==> src/rtl/pc_sequencer.sv <==
// Fetch sequencer for the RV32I single-cycle core: chooses the next PC and
// handshakes instruction memory through BOOT/FETCH/WAIT/HALT.
module pc_sequencer #(
    parameter logic [31:0] RESET_VECTOR = 32'h0000_0000,
    parameter logic [31:0] TRAP_VECTOR  = 32'h0000_0100,
    parameter int          MAX_WAIT     = 8
) (
    input  logic        clk,
    input  logic        reset,
    input  logic [31:0] Current_PC,
    output logic [31:0] Next_PC,
    output logic        imem_req,
    output logic [31:0] imem_addr,
    input  logic        imem_ready,
    input  logic        stall,
    input  logic        redirect_valid,
    input  logic [31:0] redirect_target,
    input  logic        halt_req,
    input  logic        resume,
    output logic        instr_valid,
    output logic        misalign_trap,
    output logic        fetch_timeout,
    output logic [31:0] instret,
    output logic [1:0]  state
);

    localparam int CNT_W = $clog2(MAX_WAIT + 1);
    localparam logic [CNT_W-1:0] WAIT_LAST = CNT_W'(MAX_WAIT - 1);

    typedef enum logic [1:0] {
        ST_BOOT  = 2'b00,
        ST_FETCH = 2'b01,
        ST_WAIT  = 2'b10,
        ST_HALT  = 2'b11
    } state_t;

    state_t           state_r;
    logic [CNT_W-1:0] wait_cnt_r;
    logic [31:0]      instret_r;
    logic             misalign_trap_r;
    logic             fetch_timeout_r;

    logic   active_s;
    logic   retire_s;
    logic   misaligned_s;
    state_t retire_state_s;
    logic [31:0] next_pc_s;

    assign active_s     = (state_r == ST_FETCH) || (state_r == ST_WAIT);
    assign retire_s     = active_s && imem_ready && !stall;
    assign misaligned_s = redirect_valid && (redirect_target[1:0] != 2'b00);

    // A trapping retire never halts, even if the instruction also asked to.
    assign retire_state_s = (halt_req && !misaligned_s) ? ST_HALT : ST_FETCH;

    // Next PC selection; the PC only moves on reset-vector load or a retire.
    always_comb begin
        next_pc_s = Current_PC;
        case (state_r)
            ST_BOOT: next_pc_s = RESET_VECTOR;
            ST_FETCH, ST_WAIT: begin
                if (retire_s) begin
                    if (misaligned_s) begin
                        next_pc_s = TRAP_VECTOR;
                    end else if (redirect_valid) begin
                        next_pc_s = redirect_target;
                    end else begin
                        next_pc_s = Current_PC + 32'd4;
                    end
                end else begin
                    next_pc_s = Current_PC;
                end
            end
            ST_HALT: next_pc_s = Current_PC;
            default: next_pc_s = Current_PC;
        endcase
    end

    // Sequencer state, wait counter, retire counter and event pulses.
    always_ff @(posedge clk or posedge reset) begin
        if (reset) begin
            state_r         <= ST_BOOT;
            wait_cnt_r      <= '0;
            instret_r       <= 32'd0;
            misalign_trap_r <= 1'b0;
            fetch_timeout_r <= 1'b0;
        end else begin
            misalign_trap_r <= retire_s && misaligned_s;
            fetch_timeout_r <= 1'b0;
            if (retire_s) begin
                instret_r <= instret_r + 32'd1;
            end
            case (state_r)
                ST_BOOT: begin
                    state_r    <= ST_FETCH;
                    wait_cnt_r <= '0;
                end
                ST_FETCH: begin
                    if (retire_s) begin
                        state_r    <= retire_state_s;
                        wait_cnt_r <= '0;
                    end else if (!imem_ready) begin
                        state_r    <= ST_WAIT;
                        wait_cnt_r <= CNT_W'(1);
                    end
                end
                ST_WAIT: begin
                    if (retire_s) begin
                        state_r    <= retire_state_s;
                        wait_cnt_r <= '0;
                    end else if (!imem_ready) begin
                        if (wait_cnt_r == WAIT_LAST) begin
                            state_r         <= ST_HALT;
                            wait_cnt_r      <= '0;
                            fetch_timeout_r <= 1'b1;
                        end else begin
                            wait_cnt_r <= wait_cnt_r + CNT_W'(1);
                        end
                    end
                end
                ST_HALT: begin
                    wait_cnt_r <= '0;
                    if (resume) begin
                        state_r <= ST_FETCH;
                    end
                end
                default: begin
                    state_r    <= ST_BOOT;
                    wait_cnt_r <= '0;
                end
            endcase
        end
    end

    assign Next_PC       = next_pc_s;
    assign imem_req      = active_s;
    assign imem_addr     = Current_PC;
    assign instr_valid   = retire_s;
    assign misalign_trap = misalign_trap_r;
    assign fetch_timeout = fetch_timeout_r;
    assign instret       = instret_r;
    assign state         = state_r;

endmodule

==> config.mk <==
export PLATFORM = ihp-sg13g2
export DESIGN_NAME = pc_sequencer
export DESIGN_NICKNAME = d
export VERILOG_FILES = /design/src/rtl/pc_sequencer.sv
export SDC_FILE = /design/constraint.sdc
export NUM_CORES = 1
export LEC_CHECK = 0
export BUFFER_PORTS_ARGS = -buffer_cell sg13g2_buf_2
export CORE_UTILIZATION = 49
export DETAILED_ROUTE_END_ITERATION = 7
export PLACE_DENSITY = 0.82
export SETUP_SLACK_MARGIN = 0.15
export SLEW_MARGIN = 10
export SYNTH_ARGS = -nofsm -noshare
export SYNTH_HDL_FRONTEND = slang
export SYNTH_SLANG_ARGS = --single-unit
==> constraint.sdc <==
create_clock -name clk -period 1.5 [get_ports clk]
set_input_delay 0.075 -clock clk [delete_from_list [all_inputs] [get_ports clk]]
set_output_delay 0.075 -clock clk [all_outputs]
set_load 0.05 [all_outputs]
Yosys cells after proc, flatten, opt, wreduce, memory -nomap -nowiden. Cells that the tools add are included. Widths: inputs -> output; s select.

Muxes and demuxes: 22. Eq/ne operators: 8. Reductions and logical operators: 14. $add $sub $neg: 3.

Operator list (number): $mux 32 (3); $pmux 32 s3 (1); $add 32x1->32 const B (1); $add 32x3->32 const B (1); $mux 4 (5); $mux 2 (7); $pmux 4 s3 (1); $pmux 2 s4 (1); $ne 3x3->1 const B (2); $logic_and 1x1->1 (5); $add 4x1->4 const B (1); $eq 2x2->1 const B (2); $eq 4x3->1 const B (1); $mux 1 (4); $reduce_and 4->1 (1); $reduce_or 2->1 (2); $ne 3x2->1 const B (1); $eq 2x1->1 const B (1); $logic_not 1->1 (2); $logic_not 2->1 (1); $ne 2x2->1 const B (1); $reduce_and 2->1 (1); $reduce_bool 2->1 (1); $logic_or 1x1->1 (1).

Input port bits: 71. Bits in registers: 40.

Logic depth before layout (Yosys ltp). Gate-level depths: netlist of the first run.

Depth after elaboration: 7. Depth in mapped cells: 9. Gate-level depth less buffers: 6.

Worst setup path before layout of the first run. Ideal clock, no wire load.

Kind: reg2out. From: register state_r[1], in the netlist state[1]. To: output port Next_PC[8]. Required time: 1.425 ns. Stages on the path, launching flop included: 7. Path slack: -0.284 ns. Arrival: 1.709 ns. Cells stage by stage: dfrbpq_1 > buf_4 > xnor2_1 > nor2_1 > buf_1 > nand3_1 > a221oi_1.

Word-level cells in the longest chain between the ends: 6. Elaborated cells between the ends (all ways): 10. Those cells by class: eq/ne (3); mux (2); reduce/logical (5).

Ends and longest elaborated chain: from (decl) (line 37) `state_t state_r;`; from (signal assigned) (line 100) `state_r <= retire_state_s;`; from (signal assigned) (line 109) `state_r <= retire_state_s;`; $eq 2x1->1 or $eq 2x2->1 (tied branches) (line 49) `assign active_s = (state_r == ST_FETCH) || (state_r == ST_WAIT);`; $logic_or 1x1->1 (*) (line 49); $logic_and 1x1->1 (*) (2 in series) (line 50) `assign retire_s = active_s && imem_ready && !stall;`; net instr_valid (line 20) `output logic instr_valid,`; $mux 32 (*) (line 62) `if (retire_s) begin`; $pmux 32 s3 (*) (line 59) `case (state_r)`; to (decl) (line 11) `output logic [31:0] Next_PC,`.

The timed path passes the listed nets; every way through them passes the cells marked *.

Final worst setup path of the first run.
From: register state_r[1], in the netlist state[1]. To: register wait_cnt_r[0].

Word-level cells in the longest chain between the ends: 6. Elaborated cells between the ends (all ways): 14. Those cells by class: eq/ne (5); mux (3); reduce/logical (6).

Ends and longest elaborated chain: $eq 2x1->1 or $eq 2x2->1 (tied branches) (line 49, 93); $logic_or 1x1->1 (line 49); $logic_and 1x1->1 (2 in series) (line 50); $mux 4, or another cell as far along (line 99) `if (retire_s) begin`; $pmux 4 s3 or $reduce_and 2->1 (tied branches); to (signal assigned) (line 117) `wait_cnt_r <= wait_cnt_r + CNT_W'(1);`; to (decl) (line 38) `logic [CNT_W-1:0] wait_cnt_r;`.

Parallel ways exist; a longest one is shown, timed or not. A chain may end at the register's enable or synchronous reset.

==> flow_summary_export.csv, run 1 <==
group,metric,value,unit
run_status,outcome,"complete, but fails checks",
run_status,failed_checks,"negative setup slack",
global_routing,grt_max_degree,9,
place,port_buffers,172,
routing,wire_per_inst,27.87,um
synth,synth_warnings,1,
global_routing,antenna_found_initial,0,
floorplan,start_util,50.57,%
routing,first_pass_iters,4,
sta,hold_slack,0.06115,ns
synth,syn_area_per_cell,13.29,um^2
place,dpl_cell_area,7216,um^2
critical_path,worstPathCellList,"xnor2_1, buf_8, buf_1, buf_1, buf_2, buf_2, buf_1, buf_1, buf_2, buf_2, buf_2, buf_2, buf_2, buf_1, buf_2, a221oi_1",
clock_tree,h-tree-depth,3,
critical_path,crit_type,"flop to flop",
clock_tree,path_clk_slew,0.05,ns
global_routing,grt_pass1_wl,25.88,mm
clock_tree,cts_made_buffers,9,
sta,worst_slew_pin_slew,0.2769,ns
critical_path,critPathCaptureType,"flop",
critical_path,arrival,1.66,ns
job,cap_violations,0,
critical_path,worstPathMaxFanout,4,
synth,yosys_register_bits,40,
sta,hold_viol,0,
floorplan,rows,28,
synth,synth.net_count,506,
place,gp_congestion,0.6173,
critical_path,r2r_setup_slack,-0.07,ns
critical_path,crit_top_cell,"buf_2",
layout,fin_area,8404,um^2
layout,final_nets,718,
synth,ys.flop_type,"dfrbpq_1",
floorplan,die_height,143.6,um
floorplan,nWellTaps,0,
floorplan,die-area,20630,um^2
layout,post-route-util,73.52,%
clock_tree,cts_hold_buf,0,
routing,wirelength,18.17,mm
routing,drt-metal2-wl,9.278,mm
sta,fmax,0.6367,GHz
sta,finalCritPeriodShare,104.7,%
critical_path,slowest_delay,0.21,ns
layout,final_common_cell,"buf_2",
sta,fin_setup_tns,-0.4422,ns
layout,n_antenna_cell,0,
pwr,p_leak,0.2619,uW
layout,final_cell_mix,"buf_2 (162), buf_1 (60), o21ai_1 (46), dfrbpq_1 (38)",
floorplan,die_x,143.6,um
floorplan,core_area,11430,um^2
critical_path,cp.required,1.59,ns
sta,min_period,1.571,ns
global_routing,metal3_usage,16.37,%
routing,drc_errors,0,
global_routing,grt_use_metal4,0.9539,%
sta,drv_fanout,0,
clock_tree,clock-sinks,40,
sta,setup_viol,17,
sta,finClkSkew,0.005166,ns
routing,drt_iter0_drc,333,
routing,via_per_inst,6.244,
layout,drive_gt1_share,39.57,%
pwr,ir_worst_vdd,6881,uV
sta,slew_headroom,88.96,%
sta,slew_viol_final,0,
global_routing,grt_pass1_vias,3843,
synth,ys_seq_area_share,33.90,%
global_routing,use_metal2,29.12,%
clock_tree,cts_tree,"done",
global_routing,grtUsageTotal,11.21,%
critical_path,cp-start-kind,"flop",
min_path,hp-class,"input pin to flop",
clock_tree,clk-insertion-delay-late,0.23,ns
routing,detail-route-antenna-nets,0,
critical_path,cp_slowest_cell,"dfrbpq_2",
layout,syn_to_final_growth,45.39,%
routing,dr_wl_metal3,7.360,mm
sta,rsz0062_at_grt,"true",
pwr,pwr_density_cell,584.1,nW/um^2
synth,synth_area,5781,um^2
floorplan,num_io_pins,173,
global_routing,grt_busiest_layer,"Metal2",
place,dpl.hpwl,13.38,mm
routing,vias,4071,
routing,route.metal4.wl,1.528,mm
global_routing,grt.overflow.total,0,
clock_tree,cts_buffer_depth,2,
sta,layout_setup_ws,-0.07060,ns
synth,synth_cell_types,30,
synth,syn_inst,435,
clock_tree,cts-root-buf,"buf_4",
flip-flops by register name, indices dropped and copies added (netlist names):
| signal | flops |
|---|---|
| instret | 32 |
| wait_cnt_r | 4 |
| state | 2 |
| fetch_timeout | 1 |
| misalign_trap | 1 |
critical path: cells and delay by family (launching register included):
kind	cells	cell delay [ns]
AOI/OAI and AO/OA	1	0.08
xor gates and xnor gates	1	0.13
buffers and inverters	14	1.01
DFF	1	0.21
final timing paths:
check,startpoint,to,cells after the start
worst max-delay path,state[1],wait_cnt_r[0],16
worst min-delay path,stall,wait_cnt_r[0],3
worst max register to register,state[1],wait_cnt_r[0],16
worst min register to register,wait_cnt_r[3],wait_cnt_r[3],1
max in group asynchronous,reset,state[0],4
min in group asynchronous,reset,instret[25],2
cell usage after synthesis, types with 4 or more instances:
master	count	area, um^2
a21o_1	4	50.80
a21oi_1	23	208.7
a22oi_1	20	217.0
and2_1	10	90.72
and4_1	6	87.09
buf_1	56	406.4
buf_2	6	54.43
dfrbpq_1	40	1960
inv_1	15	81.65
nand2_1	30	217.7
nand3_1	35	317.5
nand4_1	28	304.8
nor2_1	24	174.2
nor2b_1	6	54.43
nor3_1	11	99.79
nor3_2	4	65.32
nor4_1	7	76.20
o21ai_1	46	417.3
or2_1	4	36.29
xnor2_1	27	391.9
xor2_1	13	188.7
where the power goes:
group / internal [uW] / switching (uW)
logic: 1110 / 1600
registers: 1600 / 85.7
clock network: 272 / 244
layer usage:
layer | share of wire, % | vias up
Metal4 | 8.4 | 2
Metal2 | 51 | 1883
Metal1 | - | 1970
Metal5 | 0.011 | -
Metal3 | 41 | 216
through the flow:
stage	instances	power [uW]	worst slack (ns)
floorplan	435	3040	-0.001406
global placement	585	3524	0.09592
detailed placement	585	3554	0.06310
CTS	631	4457	0.08451
global route	652	5112	-0.1563
finish	652	4909	-0.07060
cells by family after synthesis:
logic type	synth area share, %
XOR/XNOR	10.05
flip-flops	33.90
buffers and inverters	10.48
AO/OA/AOI/OAI	16.22
AND/OR/NAND/NOR	29.35
what timing repair did:
action / 4_1_cts / 5_1_grt
setup endpoints to repair: 43 / 48
gates resized for setup: 59 / 53
endpoints found under the hold margin: 0 / 0
setup buffers: 30 / 21
pin swaps: 14 / 37
area by class of cell:
| cell class | count | area, um^2 |
|---|---|---|
| clock buffers | 16 | 181.4 |
| fillers | 516 | 3026 |
| inverters | 16 | 99.79 |
| multi-input cells | 314 | 3339 |
| flip-flops and latches | 40 | 1963 |
| repair buffers | 266 | 2821 |
Power figures use the tool's default switching activity.
==> run 2, diff against run 1 <==
Clock period 1.5 ns to 1.8 ns, I/O delays scaled along.
==> flow_summary_export.csv, run 2 (synthesis gave the netlist of run 1 again) <==
group,metric,value,unit
run_status,outcome,"complete, no violations",
sta,layout_setup_ws,0.2760,ns
critical_path,cp_top_family,"buffers and inverters",
layout,largest_reg_flops,32,
sta,slew_headroom,85.17,%
min_path,hold_path_startpoint,"stall",
clock_tree,cts_buffer_depth,2,
min_path,hp-class,"input pin to flop",
critical_path,worstPathMaxFanout,6,
global_routing,grt_pass1_wl,23.67,mm
routing,dr_wl_metal3,6.220,mm
floorplan,core_area,11430,um^2
sta,fin_setup_tns,0,ns
critical_path,critPathCaptureType,"output pin",
layout,multiInputGateArea,3233,um^2
critical_path,rr_startpoint,"state[1]",
critical_path,reg2regPathDepth,7,
critical_path,worstPathCellList,"xnor2_1, buf_2, inv_4, nand3_1, buf_4, buf_1, a21oi_1, o21ai_1, nand3_1, buf_2",
routing,detail-route-antenna-nets,0,
floorplan,rows,28,
place,port_buffers,172,
critical_path,critPathBufInv,5,
global_routing,grt.overflow.total,0,
critical_path,r2r_end,"instret[23]",
min_path,worstHoldEndpoint,"wait_cnt_r[0]",
sta,fmax,0.6562,GHz
layout,syn_to_final_growth,28.59,%
floorplan,die-area,20630,um^2
sta,rsz0062_at_grt,"false",
critical_path,r2r_setup_slack,0.30,ns
place,gp_congestion,0.6135,
floorplan,die_height,143.6,um
sta,finClkSkew,0.005898,ns
critical_path,cp_slowest_cell,"dfrbpq_2",
sta,worst_slew_pin_slew,0.3719,ns
sta,hold_viol,0,
sta,hold_slack,0.08225,ns
pwr,pwr_density_cell,459.4,nW/um^2
clock_tree,cts-root-buf,"buf_4",
layout,fillers,624,
pwr,ir_worst_vdd,5023,uV
clock_tree,h-tree-depth,3,
critical_path,worstSetupStartpoint,"state[1]",
job,cap_violations,0,
critical_path,crit_type,"flop to output pin",
global_routing,grt_max_degree,9,
min_path,holdPathStages,3,
global_routing,antenna_found_initial,0,
routing,via_per_inst,6.045,
routing,first_pass_iters,4,
floorplan,num_io_pins,173,
critical_path,cp.required,1.71,ns
place,post-place-ws,0.2741,ns
sta,slew_viol_final,0,
routing,drc_errors,0,
clock_tree,path_clk_slew,0.04,ns
layout,final_common_cell,"buf_2",
clock_tree,cts_made_buffers,9,
layout,final_cell_mix,"buf_2 (177), o21ai_1 (46), buf_1 (43), dfrbpq_1 (38), nand3_1 (35)",
sta,finalCritPeriodShare,84.67,%
floorplan,die_x,143.6,um
clock_tree,clock-sinks,40,
routing,drt-metal2-wl,8.597,mm
floorplan,start_util,50.57,%
routing,drt_iter0_drc,282,
clock_tree,cts_tree,"done",
floorplan,nWellTaps,0,
layout,seqCellArea,1963,um^2
critical_path,cp-start-kind,"flop",
layout,drive_gt1_share,33.72,%
routing,wirelength,15.55,mm
clock_tree,clk-insertion-delay-late,0.23,ns
sta,min_period,1.524,ns
routing,route.metal4.wl,729,um
place,dpl.hpwl,12.92,mm
critical_path,arrival,1.43,ns
global_routing,grt_pass1_vias,3571,
layout,final_nets,671,
layout,n_antenna_cell,0,
sta,setup_viol,0,
critical_path,slowest_delay,0.22,ns
sta,drv_fanout,0,
clock_tree,cts_hold_buf,0,
pwr,p_leak,0.2872,uW
routing,vias,3657,
global_routing,grtUsageTotal,10.07,%
routing,wire_per_inst,25.70,um
==> run 2: cell count changes in the layout (fill, tap and decap cells not counted), sizes merged <==
cell and change:
buf -47
==> run 2: what timing repair did <==
item	CTS	global route
pin swaps	1	1
resized for setup	0	14
setup endpoints to repair	7	28
setup buffers	2	3
==> run 2: where the power goes <==
part	switching [uW]	internal, uW
Clock	198	227
Combinational	1110	480
Sequential	71.3	1330
==> run 2: per-layer routing <==
metal	part of all wire [%]	GRT usage, %	vias up
Metal1	-	-	1880
Metal2	55	27.16	1644
Metal3	40	14.36	133
Metal4	4.7	0.2953	0
Metal5	0	0	-
==> run 2: cell type report <==
class,instances,area share [%]
Inverter,16,1.245
Clock buffer,16,2.441
Timing Repair Buffer,219,26.41
Sequential cell,40,26.41
Multi-Input combinational cell,314,43.50
==> run 2: worst min-delay path, cell delays in order <==
cell and delay (ns):
buf_2 0.08, nand2_1 0.04, a221oi_1 0.06
==> run 2: per-stage QoR <==
stage,std cells,total power [uW],area (um^2),utilization [%]
5_1_grt,605,3573,7434,65.03
3_5_place_dp,584,2951,7138,62.44
2_1_floorplan,435,2479,5784,-
4_1_cts,602,3382,7350,64.30
3_3_place_gp,584,2934,7138,62.44
6_report,605,3415,7434,65.03
==> run 2: worst max-delay path by stage <==
stage | endpoint | slack, ns | cells past startpoint
2_1_floorplan | Next_PC[26] | 0.16 | 8
3_3_place_gp | Next_PC[31] | 0.34 | 7
3_5_place_dp | Next_PC[31] | 0.27 | 7
4_1_cts | Next_PC[29] | 0.16 | 7
5_1_grt | Next_PC[18] | 0.15 | 10
6_report | Next_PC[15] | 0.28 | 10
==> run 3, diff against run 2 <==
Settings changed: ABC_AREA set to 1, PLACE_DENSITY 0.82 to 0.83.
Clock period 1.8 ns to 1.6 ns, I/O delays scaled along.
==> flow_summary_export.csv, run 3 <==
group,metric,value,unit
place,dpl.hpwl,13.51,mm
floorplan,nWellTaps,0,
synth,yosys_register_bits,40,
run_status,outcome,"complete, but fails checks",
layout,fin_area,9493,um^2
layout,syn_to_final_growth,72.56,%
synth,ys_seq_area_share,35.62,%
sta,setup_viol,40,
synth,synth_mux_area_share,0,%
sta,layout_setup_ws,-1.128,ns
synth,synth_top_area_cell,"dfrbpq_1",
critical_path,worstPathCellList,"nand3_1, nor2b_2, nand2_2, nor2b_2, nand2_2, nor2b_2, nand2_2, nor2_2, nand2_2, nor2_2, nand3_1, nor3_2, buf_2, buf_8, nand4_1, nor3_2, nand4_1, nor3_2, nand3_1, nand2_1, nand2_1, nand2_1, nand2_1",
routing,drt_iter0_drc,717,
place,port_buffers,172,
routing,detail-route-antenna-nets,0,
critical_path,cp_top_family,"simple AND/OR/NAND/NOR gates",
global_routing,grt_max_degree,9,
place,post-place-ws,-0.7047,ns
critical_path,crit_type,"flop to flop",
global_routing,grt.overflow.total,0,
floorplan,rows,27,
clock_tree,clk-insertion-delay-late,0.24,ns
pwr,ir_worst_vdd,10160,uV
routing,via_per_inst,6.201,
floorplan,num_io_pins,173,
place,dpl_cell_area,7508,um^2
synth,synth.top_cell.area_share,35.62,%
critical_path,worstSetupStartpoint,"instret[2]",
critical_path,crit_end,"instret[30]",
clock_tree,clock-sinks,40,
clock_tree,path_clk_slew,0.05,ns
clock_tree,cts_buffer_depth,2,
layout,fillers,297,
floorplan,die_x,141.0,um
sta,drv_fanout,0,
routing,first_pass_iters,4,
global_routing,grt_pass1_vias,4392,
layout,final_cell_mix,"buf_2 (193), buf_1 (170), o21ai_1 (57), inv_1 (47), nand2_1 (38)",
sta,hold_slack,0.02706,ns
floorplan,core_area,10780,um^2
layout,drive_gt1_share,40.86,%
run_status,failed_checks,"negative setup slack",
pwr,p_leak,0.1888,uW
routing,drc_errors,0,
critical_path,critPathCaptureType,"flop",
synth,synth_comb_area_leader,"simple AND/OR/NAND/NOR gates",
synth,synth-compound-area-share,19.29,%
clock_tree,cts_made_buffers,9,
sta,finClkSkew,0.01409,ns
global_routing,grtUsageTotal,13.90,%
synth,synth_commonest_cells,"o21ai_1 (57), inv_1 (55), nand2_1 (55), buf_1 (41), dfrbpq_1 (40)",
place,gp_congestion,0.6154,
critical_path,cp.required,1.72,ns
synth,syn_area_per_cell,12.65,um^2
synth,synth.net_count,506,
synth,synth-simple-area-share,22.96,%
sta,slew_headroom,90.11,%
critical_path,slowest_delay,0.20,ns
synth,synthXorXnorAreaFrac,10.03,%
min_path,hp-class,"input pin to flop",
critical_path,crit_cells,23,
floorplan,die-area,19870,um^2
sta,fmax,0.3665,GHz
job,cap_violations,0,
critical_path,worstPathMaxFanout,5,
layout,n_antenna_cell,0,
synth,synth.most_common_cell,"o21ai_1",
critical_path,r2r_setup_slack,-1.13,ns
critical_path,r2r_end,"instret[30]",
critical_path,critPathBufInv,2,
sta,fin_setup_tns,-28.29,ns
synth,syn_inst,435,
critical_path,arrival,2.84,ns
layout,final_nets,876,
routing,wire_per_inst,29.76,um
synth,synth_cell_types,25,
synth,synth_area,5501,um^2
layout,largest_reg_flops,32,
sta,min_period,2.728,ns
sta,hold_viol,0,
critical_path,reg2regPathDepth,23,
clock_tree,h-tree-depth,3,
synth,synthTopCellsByArea,"dfrbpq_1 (36%), o21ai_1 (9.4%), xnor2_1 (8.2%), nand2_1 (7.3%), inv_1 (5.4%)",
routing,vias,5023,
sta,slew_viol_final,0,
synth,ys.flop_type,"dfrbpq_1",
global_routing,antenna_found_initial,0,
synth,synth_warnings,1,
critical_path,cp_slowest_cell,"dfrbpq_2",
layout,final_common_cell,"buf_2",
critical_path,rr_startpoint,"instret[2]",
sta,worst_slew_pin_slew,0.2481,ns
global_routing,grt_pass1_wl,30.72,mm
critical_path,cp-start-kind,"flop",
sta,finalCritPeriodShare,170.5,%
floorplan,start_util,51.04,%
pwr,pwr_density_cell,571.6,nW/um^2
pwr,p_total,5426,uW
clock_tree,cts-root-buf,"buf_4",
sta,rsz0062_at_grt,"true",
floorplan,die_height,141.0,um
routing,wirelength,24.10,mm
clock_tree,cts_tree,"done",
## run 3: worst register-to-register path, delay by kind of cell (launching register included)
family | cells | stage delay, ns
buffers and inverters | 2 | 0.20
AND/OR/NAND/NOR | 21 | 2.21
flip-flops | 1 | 0.20
## run 3: layout make-up
type                       instances  area [um^2]  area share, %
clock buffer                      16        181.4          1.911
sequential                        40         1970          20.76
timing repair buffer             403         3866          40.73
inverter                          56        339.3          3.574
multi-input combinational        295         3135          33.03
## run 3: per-layer routing
metal   vias up  track usage [%]  wire (um)
Metal4        6            2.646       3834
Metal2     2290            36.36      11150
Metal3      558            19.01       9078
Metal5        -                0         42
Metal1     2169                -          -
## run 3: what timing repair did
item | CTS | global route
resized for setup | 84 | 85
hold endpoints to repair | 1 | 0
pin swaps | 22 | 28
setup endpoints to repair | 51 | 61
setup buffers | 114 | 24
hold buffers | 1 | 0
## run 3: where the power goes
part | internal (uW) | switching, uW
registers | 1530 | 79.0
logic | 1250 | 2050
clock network | 256 | 264
total | 3040 | 2390
## run 3: worst min path at each step
| stage | startpoint | end | cells after the start |
|---|---|---|---|
| 6_report | imem_ready | wait_cnt_r[0] | 2 |
| 4_1_cts | imem_ready | wait_cnt_r[0] | 2 |
| 5_1_grt | imem_ready | wait_cnt_r[0] | 2 |
| 2_1_floorplan | imem_ready | fetch_timeout | 1 |
| 3_5_place_dp | imem_ready | fetch_timeout | 2 |
| 3_3_place_gp | imem_ready | fetch_timeout | 2 |
## run 3: cell families (layout without fill, tap and decap cells)
| family | count (synthesis) | after routing |
|---|---|---|
| DFF | 40 | 40 |
| AOI/OAI and AO/OA | 107 | 107 |
| buffers and inverters | 100 | 475 |
| and+or+nand+nor | 150 | 150 |
| xor gates and xnor gates | 38 | 38 |
## run 3: stage by stage
| stage | util (%) | instances |
|---|---|---|
| after floorplan | - | 435 |
| after global placement | 69.66 | 655 |
| after detailed placement | 69.66 | 655 |
| after CTS | 83.27 | 786 |
| after global routing | 88.08 | 810 |
| final | 88.08 | 810 |
